==> src/rtl/pdp_cu_pkg.sv <==
// pdp_cu_pkg: shared definitions for the PDP-style multicycle control unit.
//   cu_state_e  - control-unit state encoding (also exported on state_o)
//   OP_*        - IR opcode values
//   MSRC_*      - memory address mux selects
//   PCSRC_*     - PC load source selects
//   ALU_*       - ALU function selects
//   SRCB_*      - ALU B-operand selects
//   dispatch()  - post-address-resolution routing by opcode
package pdp_cu_pkg;

    typedef enum logic [3:0] {
        ST_FETCH    = 4'd0,
        ST_DECODE   = 4'd1,
        ST_IND      = 4'd2,
        ST_EXEC_RD  = 4'd3,
        ST_EXEC_WR  = 4'd4,
        ST_ISZ_WB   = 4'd5,
        ST_OPR      = 4'd6,
        ST_HALT     = 4'd7,
        ST_FAULT    = 4'd8,
        ST_IRQ_SAVE = 4'd9
    } cu_state_e;

    localparam logic [2:0] OP_AND = 3'b000;
    localparam logic [2:0] OP_ADD = 3'b001;
    localparam logic [2:0] OP_LDA = 3'b010;
    localparam logic [2:0] OP_STA = 3'b011;
    localparam logic [2:0] OP_JMP = 3'b100;
    localparam logic [2:0] OP_JSR = 3'b101;
    localparam logic [2:0] OP_ISZ = 3'b110;
    localparam logic [2:0] OP_OPR = 3'b111;

    localparam logic [1:0] MSRC_PC = 2'b00;
    localparam logic [1:0] MSRC_EA = 2'b01;
    localparam logic [1:0] MSRC_IR = 2'b10;

    localparam logic [1:0] PCSRC_INC = 2'b00;
    localparam logic [1:0] PCSRC_EA  = 2'b01;
    localparam logic [1:0] PCSRC_EA1 = 2'b10;

    localparam logic [1:0] ALU_PASSB = 2'b00;
    localparam logic [1:0] ALU_AND   = 2'b01;
    localparam logic [1:0] ALU_ADD   = 2'b10;
    localparam logic [1:0] ALU_INC   = 2'b11;

    localparam logic [1:0] SRCB_MDR  = 2'b00;
    localparam logic [1:0] SRCB_ZERO = 2'b01;
    localparam logic [1:0] SRCB_ONE  = 2'b10;

    // Where an instruction goes once its effective address is final.
    // ST_FETCH means the instruction completes here (JMP).
    function automatic cu_state_e dispatch(input logic [2:0] op);
        case (op)
            OP_AND, OP_ADD, OP_LDA, OP_ISZ: dispatch = ST_EXEC_RD;
            OP_STA, OP_JSR:                 dispatch = ST_EXEC_WR;
            OP_JMP:                         dispatch = ST_FETCH;
            default:                        dispatch = ST_OPR;
        endcase
    endfunction

endpackage

==> src/rtl/pdp_cu_wait.sv <==
// pdp_cu_wait: memory handshake helper for the control unit.
//   req       in  state wants a memory access
//   clr       in  restart the wait count (state change or completed access)
//   mem_ready in  memory completes the current request
//   mem_req   out request strobe; dropped asynchronously by reset
//   done      out request accepted this cycle
//   timeout   out TMO_MAX wait cycles elapsed and memory still not ready
module pdp_cu_wait #(
    parameter int unsigned TMO_W   = 4,
    parameter int unsigned TMO_MAX = 15
) (
    input  logic clk,
    input  logic rst_n,
    input  logic req,
    input  logic clr,
    input  logic mem_ready,
    output logic mem_req,
    output logic done,
    output logic timeout
);

    logic [TMO_W-1:0] wait_cnt;
    logic             stall;

    // Gating with rst_n keeps a reset mid-access from leaving a strobe up
    // while the state register is being forced back to FETCH.
    assign mem_req = req & rst_n;
    assign done    = mem_req & mem_ready;
    assign stall   = mem_req & ~mem_ready;
    assign timeout = stall & (wait_cnt == TMO_W'(TMO_MAX));

    always_ff @(posedge clk or negedge rst_n) begin
        if (!rst_n) begin
            wait_cnt <= '0;
        end else if (clr) begin
            wait_cnt <= '0;
        end else if (stall) begin
            wait_cnt <= wait_cnt + TMO_W'(1);
        end
    end

endmodule

==> src/rtl/pdp_cu_hs.sv <==
// pdp_cu_hs: multicycle control unit with memory request/ready handshake,
// timeout, bounded multi-level indirection, ISZ/JSR sequencing and a
// sticky HALT/FAULT terminal state.
//   clk, rst_n            clock, async active-low reset
//   op, ind, opr_hlt      IR opcode, indirect bit, OPR halt microbit
//   skip_cond             datapath zero flag
//   mem_ready/mem_req/mem_we/mem_src   memory handshake and address select
//   ldir..ldcy            register load enables
//   pcsrc, alu_fnc, alu_srca, alu_srcb, wr_src   datapath selects
//   busy, fault, state_o  status and debug state
// Optional: define CU_IRQ_EN to add irq/ien inputs and the IRQ_SAVE state.
module pdp_cu_hs
    import pdp_cu_pkg::*;
#(
    parameter int unsigned IND_DEPTH = 1,
    parameter int unsigned TMO_W     = 4,
    parameter int unsigned TMO_MAX   = 15
) (
    input  logic       clk,
    input  logic       rst_n,
    input  logic [2:0] op,
    input  logic       ind,
    input  logic       opr_hlt,
    input  logic       skip_cond,
    input  logic       mem_ready,
`ifdef CU_IRQ_EN
    input  logic       irq,
    input  logic       ien,
`endif
    output logic       mem_req,
    output logic       mem_we,
    output logic [1:0] mem_src,
    output logic       ldir,
    output logic       ldea,
    output logic       ldpc,
    output logic       ldacc,
    output logic       ldcy,
    output logic [1:0] pcsrc,
    output logic [1:0] alu_fnc,
    output logic       alu_srca,
    output logic [1:0] alu_srcb,
    output logic       wr_src,
    output logic       busy,
    output logic       fault,
    output logic [3:0] state_o
);

    localparam int unsigned IW = $clog2(IND_DEPTH + 1);

    cu_state_e     state, state_nxt, fetch_nxt, disp;
    logic [IW-1:0] ind_cnt;
    logic          ind_inc, end_instr, req, done, timeout, clr;

    assign clr     = (state_nxt != state) | done;
    assign fault   = (state == ST_FAULT);
    assign state_o = state;

    pdp_cu_wait #(
        .TMO_W   (TMO_W),
        .TMO_MAX (TMO_MAX)
    ) u_wait (
        .clk       (clk),
        .rst_n     (rst_n),
        .req       (req),
        .clr       (clr),
        .mem_ready (mem_ready),
        .mem_req   (mem_req),
        .done      (done),
        .timeout   (timeout)
    );

    always_ff @(posedge clk or negedge rst_n) begin
        if (!rst_n) begin
            state <= ST_FETCH;
        end else begin
            state <= state_nxt;
        end
    end

    // Indirection levels taken by the current instruction.
    always_ff @(posedge clk or negedge rst_n) begin
        if (!rst_n) begin
            ind_cnt <= '0;
        end else if (state == ST_FETCH) begin
            ind_cnt <= '0;
        end else if (ind_inc) begin
            ind_cnt <= ind_cnt + IW'(1);
        end
    end

    always_comb begin
        state_nxt = state;
        req       = 1'b0;
        mem_we    = 1'b0;
        mem_src   = MSRC_PC;
        ldir      = 1'b0;
        ldea      = 1'b0;
        ldpc      = 1'b0;
        ldacc     = 1'b0;
        ldcy      = 1'b0;
        pcsrc     = PCSRC_INC;
        alu_fnc   = ALU_PASSB;
        alu_srca  = 1'b0;
        alu_srcb  = SRCB_MDR;
        wr_src    = 1'b0;
        busy      = 1'b1;
        ind_inc   = 1'b0;
        end_instr = 1'b0;
        disp      = dispatch(op);
        fetch_nxt = ST_FETCH;
`ifdef CU_IRQ_EN
        if (irq && ien) fetch_nxt = ST_IRQ_SAVE;
`endif

        case (state)
            ST_FETCH: begin
                req = 1'b1;
                if (done) begin
                    ldir      = 1'b1;
                    ldpc      = 1'b1;
                    state_nxt = ST_DECODE;
                end
            end
            ST_DECODE: begin
                ldea    = 1'b1;
                mem_src = MSRC_IR;
                if (ind) begin
                    state_nxt = ST_IND;
                end else if (disp == ST_FETCH) begin
                    ldpc      = 1'b1;
                    pcsrc     = PCSRC_EA;
                    end_instr = 1'b1;
                end else begin
                    state_nxt = disp;
                end
            end
            ST_IND: begin
                // ind here is the indirect bit of the pointer word just read;
                // set means another level is wanted.
                req     = 1'b1;
                mem_src = MSRC_EA;
                if (done) begin
                    ldea    = 1'b1;
                    ind_inc = 1'b1;
                    if (ind) begin
                        state_nxt = (ind_cnt == IW'(IND_DEPTH - 1)) ? ST_FAULT : ST_IND;
                    end else if (disp == ST_FETCH) begin
                        ldpc      = 1'b1;
                        pcsrc     = PCSRC_EA;
                        end_instr = 1'b1;
                    end else begin
                        state_nxt = disp;
                    end
                end
            end
            ST_EXEC_RD: begin
                req     = 1'b1;
                mem_src = MSRC_EA;
                case (op)
                    OP_AND:  alu_fnc = ALU_AND;
                    OP_ADD:  alu_fnc = ALU_ADD;
                    default: alu_fnc = ALU_PASSB;
                endcase
                if (done) begin
                    ldacc = (op == OP_AND) | (op == OP_ADD) | (op == OP_LDA);
                    ldcy  = (op == OP_ADD);
                    if (op == OP_ISZ) state_nxt = ST_ISZ_WB;
                    else              end_instr = 1'b1;
                end
            end
            ST_ISZ_WB: begin
                req     = 1'b1;
                mem_we  = 1'b1;
                mem_src = MSRC_EA;
                alu_fnc = ALU_INC;
                wr_src  = 1'b1;
                if (done) begin
                    ldpc      = skip_cond;
                    end_instr = 1'b1;
                end
            end
            ST_EXEC_WR: begin
                req      = 1'b1;
                mem_we   = 1'b1;
                mem_src  = MSRC_EA;
                wr_src   = (op == OP_JSR);
                alu_srca = (op == OP_JSR);
                if (done) begin
                    if (op == OP_JSR) begin
                        ldpc  = 1'b1;
                        pcsrc = PCSRC_EA1;
                    end
                    end_instr = 1'b1;
                end
            end
            ST_OPR: begin
                if (opr_hlt) begin
                    state_nxt = ST_HALT;
                end else begin
                    ldpc      = skip_cond;
                    end_instr = 1'b1;
                end
            end
            ST_HALT: begin
                busy = 1'b0;
            end
            ST_FAULT: begin
                busy = 1'b0;
            end
`ifdef CU_IRQ_EN
            ST_IRQ_SAVE: begin
                // IR (and hence the page address and EA) is cleared by the
                // datapath on interrupt entry, so the write lands at 0 and
                // EA+1 reloads PC with 1.
                req      = 1'b1;
                mem_we   = 1'b1;
                mem_src  = MSRC_IR;
                wr_src   = 1'b1;
                alu_srca = 1'b1;
                if (done) begin
                    ldpc      = 1'b1;
                    pcsrc     = PCSRC_EA1;
                    state_nxt = ST_FETCH;
                end
            end
`endif
            default: begin
                state_nxt = ST_FAULT;
            end
        endcase

        if (end_instr) state_nxt = fetch_nxt;
        if (timeout)   state_nxt = ST_FAULT;
    end

endmodule
==> config.mk <==
export PLATFORM = asap7
export DESIGN_NAME = pdp_cu_hs
export DESIGN_NICKNAME = d
export VERILOG_FILES = /design/src/rtl/pdp_cu_pkg.sv /design/src/rtl/pdp_cu_wait.sv /design/src/rtl/pdp_cu_hs.sv
export SDC_FILE = /design/constraint.sdc
export NUM_CORES = 1
export LEC_CHECK = 0
export BUFFER_PORTS_ARGS = -buffer_cell BUFx2_ASAP7_75t_R
export CAP_MARGIN = 5
export CELL_PAD_IN_SITES_DETAIL_PLACEMENT = 1
export CELL_PAD_IN_SITES_GLOBAL_PLACEMENT = 1
export CORE_AREA = 2 2 7.3 9.6
export CORNER = BC
export DETAILED_ROUTE_END_ITERATION = 8
export DIE_AREA = 0 0 9.3 11.6
export GPL_TIMING_DRIVEN = 0
export HOLD_SLACK_MARGIN = 12.0
export PLACE_DENSITY = 0.89
export SYNTH_ARGS = -nofsm -noshare
export SYNTH_HDL_FRONTEND = slang
export SYNTH_SLANG_ARGS = --single-unit
==> constraint.sdc <==
# times in ps, capacitances in fF
create_clock -name clk -period 310 [get_ports clk]
set_clock_uncertainty 5 [all_clocks]
set_input_delay 15.5 -clock clk [delete_from_list [all_inputs] [get_ports clk]]
set_output_delay 15.5 -clock clk [all_outputs]
set_load 0.5 [all_outputs]
==> results of run 1 <==
cell type report:
cell class,count,share of cell area [%]
Buffer,13,5.775
Clock buffer,4,1.520
Inverter,11,2.508
Multi-Input combinational cell,93,50.68
Sequential cell,9,17.78
Tap cell,54,8.207
Tie cell,11,2.508
Timing Repair Buffer,29,11.02
kinds of logic after synthesis:
kind of cell	count (synthesis)	share of synthesized area, %
compound gates	33	25.00
flops	9	23.03
simple gates	55	35.24
buf+inv	24	10.73
other cells	2	0.5906
xor+xnor	5	5.413
cell usage in the layout, fill, tap and decap left out, types with 5 or more instances in the layout:
cell         synthesis  final
AND2x2               7      7
AND3x1              11     11
AND4x1               6      6
AO21x1              10     10
BUFx2               10     43
DFFASRHQNx1          9      9
INVx1               11     11
NAND2x1              8      8
NOR2x1               9      9
OA211x2              6      6
OAI21x1              5      5
TIEHIx1              1      9
cell usage after synthesis, types with 2 or more instances:
| cell | n |
|---|---|
| AND2x2 | 7 |
| AND3x1 | 11 |
| AND4x1 | 6 |
| AND4x2 | 3 |
| AND5x1 | 2 |
| AO21x1 | 10 |
| AO221x1 | 3 |
| AO32x1 | 3 |
| AOI211x1 | 2 |
| BUFx2 | 10 |
| BUFx6f | 2 |
| DFFASRHQNx1 | 9 |
| INVx1 | 11 |
| NAND2x1 | 8 |
| NOR2x1 | 9 |
| OA211x2 | 6 |
| OA21x2 | 4 |
| OAI21x1 | 5 |
| OR2x2 | 3 |
| OR3x1 | 2 |
| XNOR2x2 | 2 |
| XOR2x2 | 3 |
path summary, 6_finish.rpt:
kind / start / endpoint / slack, ps / cells after the start
worst max-delay path: state_o[2]$_DFF_PN0_ / u_wait.wait_cnt[3]$_DFFE_PN0P_ / 44 / 8
worst max register to register: state_o[2]$_DFF_PN0_ / u_wait.wait_cnt[3]$_DFFE_PN0P_ / 44 / 8
worst min-delay path: mem_ready / u_wait.wait_cnt[0]$_DFFE_PN0P_ / 13 / 4
max in group asynchronous: rst_n / u_wait.wait_cnt[0]$_DFFE_PN0P_ / 265 / 4
worst min register to register: u_wait.wait_cnt[3]$_DFFE_PN0P_ / u_wait.wait_cnt[3]$_DFFE_PN0P_ / 47 / 2
min in group asynchronous: rst_n / state_o[0]$_DFF_PN0_ / 21 / 4
through the flow:
step	hold WS (ps)	setup WS (ps)	cell area, µm²	std cells
after floorplan	-6.404	60.44	15.21	137
after global placement	15.17	48.36	18.60	216
after detailed placement	15.05	47.51	18.60	216
after CTS	12.39	44.42	19.19	224
after global routing	12.74	38.00	19.19	224
final	12.76	43.52	19.19	224
critical path: cells and delay by family (launching register included):
| kind | cells | cell delay, ps |
|---|---|---|
| AOI/OAI and AO/OA | 4 | 93 |
| and+or+nand+nor | 3 | 76 |
| DFF | 1 | 53 |
| buffers and inverters | 1 | 23 |
power breakdown:
part / internal, mW / switching [mW] / total, mW
clock network: 0.0171 / 0.0153 / 0.0323
registers: 0.0497 / 0.0143 / 0.0640
logic: 0.111 / 0.121 / 0.232
sequential cells by signal (all words and copies together) (netlist names):
register and count:
u_wait.wait_cnt 4, state_o 4, ind_cnt 1
metal layers:
metal	share of wire (%)	vias to the layer above	GRT usage (%)	wire length (µm)
M6	0	0	0	0
M5	5.2	0	2.407	23
M1	-	526	-	-
M3	53	91	10.91	234
M7	0	-	0	0
M4	13	17	2.705	56
M2	29	787	7.412	129
==> results.cfg, run 1 <==
[placed_design]
gp_congestion = 0.5347
port_buffers = 25
dp_hpwl_um = 373.5

[timing]
setup_viol = 0
rsz0062_at_grt = no
finalMaxSlewViolations = 0
relSlewSlack_pct = 87.39
timing.final.crit_share_pct = 85.96
tightest_slew_ps = 40.34
hold_viol = 0
max_freq_mhz = 3753
period_needed_ps = 266.5
tns_ps = 0

[floorplan]
die-area_um2 = 107.9
start_util_pct = 38.79
core_um2 = 38.19
die_x_um = 9.300
die_y_um = 11.60
io-pin-count = 32
row_count = 27

[global_routing]
gr-total-overflow = 0
first_global_vias = 1374
grt_max_degree = 11
grt_pass1_wl_um = 680
grt_usage_pct = 4.842

[routing]
wl_per_cell_um = 1.978
post-route-drc-count = 0
dr.pass1.iters = 4
via_per_inst = 6.344
ant_nets = 0
drt_iter0_markers = 53
num_vias = 1421
routed_wl_um = 443

[logic_synthesis]
syn_avg_cell_area_um2 = 0.1157
synth_ff_type = DFFASRHQNx1
netlist_area_um2 = 14.81
yosysTopAreaCell = DFFASRHQNx1
synthTopCellsByArea = DFFASRHQNx1, AND3x1, AO21x1, NOR2x1, BUFx2
synth.top_cell.area_share_pct = 23.03
synth-seq-area-share_pct = 23.03
synthCells = 128
ys.warnings.count = 1
synthArstFlopShare_pct = 100.0
ys_ff_latch = 9
synth_cell_type_count = 29

[final_layout]
area_delta_synth_final_pct = 29.53
drive_gt1_share_pct = 44.12
regArea_um2 = 3.412
fin_nets = 180
fill_cells = 307
utilization_pct = 50.25
n_antenna_cell = 0
multi_input_area_um2 = 9.725

[worst_setup_path]
cpPeakStageDelay_ps = 53
cp.required_ps = 320
cp.arrival_ps = 276
slowest_stage = DFFASRHQNx1
cp-start-kind = register
path_max_fanout = 10
critPathCaptureType = register
critPathKind = register to register
worstPathCellList = BUFx6f -> OA211x2 -> OA211x2 -> NAND2x1 -> AND4x2 -> AO21x1 -> OA21x2 -> AND4x2

[clock_tree]
cts_sinks = 9
path_clk_slew_ps = 13
cts_hold_buf = 4
htree_levels = 1
cts_tree = built
insertion_delay_ps = 29
root_buffer = BUFx2
cts_buffers = 3
clock_path_buffers = 2
cts_resized = 0
cts_setup_buffers = 0

[pwr]
power.density_nw_per_um2 = 17110
p_total_mw = 0.3283
leakagePower_nw = 11.24
vdd_drop_max_uv = 5549

[min_path]
worstHoldPathType = primary input to register

[outcome]
status = complete, no violations

[job]
drv_cap = 0
Power figures use the tool's default switching activity.
==> inputs of run 2 (changes only) <==
--- a/config.mk
+++ b/config.mk
@@ -9,10 +9,10 @@
 export CAP_MARGIN = 5
 export CELL_PAD_IN_SITES_DETAIL_PLACEMENT = 1
 export CELL_PAD_IN_SITES_GLOBAL_PLACEMENT = 1
-export CORE_AREA = 2 2 7.3 9.6
+export CORE_AREA = 0.5 0.5 5.8 8.1
 export CORNER = BC
 export DETAILED_ROUTE_END_ITERATION = 8
-export DIE_AREA = 0 0 9.3 11.6
+export DIE_AREA = 0 0 6.3 8.6
 export GPL_TIMING_DRIVEN = 0
 export HOLD_SLACK_MARGIN = 12.0
 export PLACE_DENSITY = 0.89
==> constraint.sdc (replaced) <==
# times in ps, capacitances in fF
create_clock -name clk -period 290 [get_ports clk]
set_clock_uncertainty 5 [all_clocks]
set_input_delay 14.5 -clock clk [delete_from_list [all_inputs] [get_ports clk]]
set_output_delay 14.5 -clock clk [all_outputs]
set_load 0.5 [all_outputs]
==> results.cfg, run 2 (same netlist as run 1, synthesis figures left out) <==
[floorplan]
die-area_um2 = 54.18
row_count = 28
start_util_pct = 37.41
die_x_um = 6.300
io-pin-count = 32
die_y_um = 8.600
core_um2 = 39.60

[timing]
setup_viol = 0
timing.final.crit_share_pct = 92.56
whs_ps = 11.78
hold_viol = 0
period_needed_ps = 268.4
max_freq_mhz = 3725
finalMaxSlewViolations = 0
rsz0062_at_grt = no
tightest_slew_ps = 40.76
relSlewSlack_pct = 87.26
tns_ps = 0

[final_layout]
layout_commonest_cell = BUFx2
drive_gt1_share_pct = 44.12
fin_nets = 180
n_antenna_cell = 0
fill_cells = 319
multi_input_area_um2 = 9.725
most-common-layout-cells = BUFx2, INVx1, AND3x1, AO21x1
regArea_um2 = 3.412
area_delta_synth_final_pct = 29.92

[clock_tree]
cts_sinks = 9
cts_tree = built
root_buffer = BUFx2
path_clk_slew_ps = 12
cts_hold_buf = 4
cts_resized = 0
htree_levels = 1
insertion_delay_ps = 29
cts_setup_buffers = 0
cts_buffers = 3
clock_path_buffers = 2

[worst_setup_path]
critPathCaptureType = register
cp.required_ps = 300
cp-start-kind = register
critPathKind = register to register
path_max_fanout = 10
cp.arrival_ps = 279

[placed_design]
dp_hpwl_um = 311.3
gp_congestion = 0.5390
port_buffers = 25

[global_routing]
first_global_vias = 1414
grt_pass1_wl_um = 624
grt_usage_pct = 8.753
grt_max_degree = 11
gr-total-overflow = 0

[pwr]
leakagePower_nw = 11.24
power.density_nw_per_um2 = 18110
vdd_drop_max_uv = 5867

[routing]
via_per_inst = 6.066
wl_m2_um = 125
post-route-drc-count = 0
wl_m3_um = 220
drt_iter0_markers = 25
dr.pass1.iters = 3
dr_wl_m4_um = 26
wl_per_cell_um = 1.686
num_vias = 1371
routed_wl_um = 381
ant_nets = 0

[job]
drv_cap = 0

[outcome]
status = complete, no violations

[min_path]
worstHoldPathType = primary input to register
## run 2: power breakdown
group / internal (mW) / total, mW / switching (mW) / leakage, nW
Clock: 0.0182 / 0.0344 / 0.0162 / 0.174
Combinational: 0.119 / 0.245 / 0.127 / 10.1
Sequential: 0.0531 / 0.0690 / 0.0159 / 0.930
## run 2: worst max-delay path: stages (launching register included)
cell and delay, ps:
DFFASRHQNx1 55, BUFx2 31, NOR2x1 20, OA211x2 33
OAI21x1 9, AND4x2 36, AO21x1 17, OA21x2 20
AND4x2 26
## run 2: path summary, 6_finish.rpt
path | cells past startpoint | to | startpoint | slack, ps
max in group asynchronous | 4 | state_o[2]$_DFF_PN0_ | rst_n | 247
worst max register to register | 8 | u_wait.wait_cnt[3]$_DFFE_PN0P_ | state_o[1]$_DFF_PN0_ | 22
worst min-delay path | 4 | u_wait.wait_cnt[0]$_DFFE_PN0P_ | mem_ready | 12
worst max-delay path | 8 | u_wait.wait_cnt[3]$_DFFE_PN0P_ | state_o[1]$_DFF_PN0_ | 22
worst min register to register | 2 | u_wait.wait_cnt[3]$_DFFE_PN0P_ | u_wait.wait_cnt[3]$_DFFE_PN0P_ | 47
min in group asynchronous | 4 | state_o[0]$_DFF_PN0_ | rst_n | 20
## run 2: final cells by class
| type | instances | share of cell area, % |
|---|---|---|
| buffer | 13 | 5.758 |
| clock buffer | 4 | 1.515 |
| inverter | 11 | 2.500 |
| multi-input combinational | 93 | 50.53 |
| sequential | 9 | 17.73 |
| tap | 56 | 8.485 |
| tie | 11 | 2.500 |
| timing repair buffer | 29 | 10.98 |
## run 2: per-layer routing
metal / track usage [%] / part of all wire, %
M7: 0 / 0
M6: 0 / 0
M5: 2.354 / 2.4
M4: 1.370 / 6.8
M3: 21.64 / 58
M2: 15.79 / 33
## run 2: through the flow
stage          power, mW  util (%)  instances  worst slack (ps)  area [µm²]
3_5_place_dp      0.3124     47.13        218             26.21       18.66
2_1_floorplan     0.2546         -        137             40.44       15.21
5_1_grt           0.3612     48.60        226             16.49       19.25
6_report          0.3486     48.60        226             21.56       19.25
3_3_place_gp      0.3084     47.13        218             27.39       18.66
4_1_cts           0.3482     48.60        226             23.64       19.25
==> inputs of run 3 (changes only) <==
--- a/config.mk
+++ b/config.mk
@@ -9,13 +9,13 @@
 export CAP_MARGIN = 5
 export CELL_PAD_IN_SITES_DETAIL_PLACEMENT = 1
 export CELL_PAD_IN_SITES_GLOBAL_PLACEMENT = 1
-export CORE_AREA = 0.5 0.5 5.8 8.1
+export CORE_AREA = 0.5 0.5 5.6 7.8
 export CORNER = BC
 export DETAILED_ROUTE_END_ITERATION = 8
-export DIE_AREA = 0 0 6.3 8.6
+export DIE_AREA = 0 0 6.1 8.3
 export GPL_TIMING_DRIVEN = 0
 export HOLD_SLACK_MARGIN = 12.0
-export PLACE_DENSITY = 0.89
+export PLACE_DENSITY = 0.95
 export SYNTH_ARGS = -nofsm -noshare
 export SYNTH_HDL_FRONTEND = slang
 export SYNTH_SLANG_ARGS = --single-unit
==> constraint.sdc (replaced) <==
# times in ps, capacitances in fF
create_clock -name clk -period 310 [get_ports clk]
set_clock_uncertainty 5 [all_clocks]
set_input_delay 15.5 -clock clk [delete_from_list [all_inputs] [get_ports clk]]
set_output_delay 15.5 -clock clk [all_outputs]
set_load 0.5 [all_outputs]
==> results.cfg, run 3 (same netlist as run 1, synthesis figures left out) <==
[timing]
relSlewSlack_pct = 86.22
finalMaxSlewViolations = 0
hold_viol = 0
fin_ws_ps = 35.45
period_needed_ps = 274.5
setup_viol = 0
timing.final.crit_share_pct = 88.56
rsz0062_at_grt = no
max_freq_mhz = 3642
tightest_slew_ps = 44.08
tns_ps = 0

[worst_setup_path]
critPathKind = register to register
path_max_fanout = 10
critPathCaptureType = register
cp.arrival_ps = 284
cp-start-kind = register
cp.required_ps = 320

[routing]
post-route-drc-count = 0
via_per_inst = 6.351
wl_m3_um = 233
wl_m2_um = 132
num_vias = 1410
dr.pass1.iters = 2
dr_wl_m4_um = 33
dr.max_layer_used = M5
ant_nets = 0
drt_iter0_markers = 17
wl_per_cell_um = 1.838
routed_wl_um = 408

[final_layout]
fin_nets = 180
drive_gt1_share_pct = 44.12
layout_commonest_cell = BUFx2
design_area_um2 = 19.13
n_antenna_cell = 0
fill_cells = 306
area_delta_synth_final_pct = 29.14
most-common-layout-cells = BUFx2, INVx1, AND3x1, AO21x1
utilization_pct = 54.26

[placed_design]
port_buffers = 25
dp_hpwl_um = 311.1
pre_cts_ws_ps = 44.66
post_dp_cell_area_um2 = 18.55
gp_congestion = 0.5256

[pwr]
vdd_drop_max_uv = 5300
leakagePower_nw = 11.24
power.density_nw_per_um2 = 17240

[floorplan]
io-pin-count = 32
row_count = 26
die_y_um = 8.300
die_x_um = 6.100
die-area_um2 = 50.63
core_um2 = 35.25
start_util_pct = 42.02

[clock_tree]
path_clk_slew_ps = 13
cts_sinks = 9
cts_resized = 0
cts_setup_buffers = 0
insertion_delay_ps = 29
cts_hold_buf = 4
clock_path_buffers = 2
cts_tree = built
root_buffer = BUFx2
htree_levels = 1
cts_buffers = 3

[outcome]
status = complete, no violations

[job]
drv_cap = 0

[global_routing]
grt_pass1_wl_um = 663
grt_usage_pct = 10.60
gr-total-overflow = 0
grt_max_degree = 11
first_global_vias = 1392

[min_path]
worstHoldPathType = primary input to register
==> run 3: power breakdown <==
group	total (mW)	internal (mW)	switching, mW
Clock	0.0325	0.0171	0.0155
Combinational	0.233	0.111	0.122
Sequential	0.0645	0.0497	0.0148
==> run 3: final cells by class <==
class                   count  area (µm²)  share of cell area (%)
inverters                  11      0.4811                   2.515
repair buffers             29       2.114                   11.05
clock buffers               4      0.2916                   1.524
well taps                  52       1.516                   7.927
flip-flops and latches      9       3.412                   17.84
multi-input cells          93       9.725                   50.84
plain buffers              13       1.108                   5.793
tie cells                  11      0.4811                   2.515
==> run 3: worst max-delay path, cell delays in order, from the launching register on <==
cell         delay (ps)
DFFASRHQNx1          58
BUFx2                32
NOR2x1               21
OA211x2              34
OAI21x1              10
AND4x2               36
AO21x1               17
OA21x2               20
AND4x2               25
==> run 3: worst paths after layout <==
kind | startpoint | to | slack, ps | depth (start not counted)
min in group asynchronous | rst_n | state_o[2]$_DFF_PN0_ | 21 | 4
min reg2reg | u_wait.wait_cnt[3]$_DFFE_PN0P_ | u_wait.wait_cnt[3]$_DFFE_PN0P_ | 47 | 2
max in group asynchronous | rst_n | u_wait.wait_cnt[3]$_DFFE_PN0P_ | 265 | 4
min | mem_ready | u_wait.wait_cnt[0]$_DFFE_PN0P_ | 13 | 4
max reg2reg | state_o[1]$_DFF_PN0_ | u_wait.wait_cnt[3]$_DFFE_PN0P_ | 35 | 8
max | state_o[1]$_DFF_PN0_ | u_wait.wait_cnt[3]$_DFFE_PN0P_ | 35 | 8
==> run 3: layer usage <==
layer,GRT usage [%],vias up
M7,0,-
M6,0,0
M5,2.534,0
M4,1.921,12
M3,24.89,94
M2,21.13,778
M1,-,526
==> run 3: through the flow <==
stage | hold slack [ps] | power (mW) | instances
floorplan | -6.404 | 0.2382 | 137
global placement | 14.87 | 0.2895 | 214
detailed placement | 14.79 | 0.2932 | 214
CTS | 12.45 | 0.3286 | 222
global route | 12.89 | 0.3416 | 222
finish | 12.91 | 0.3298 | 222
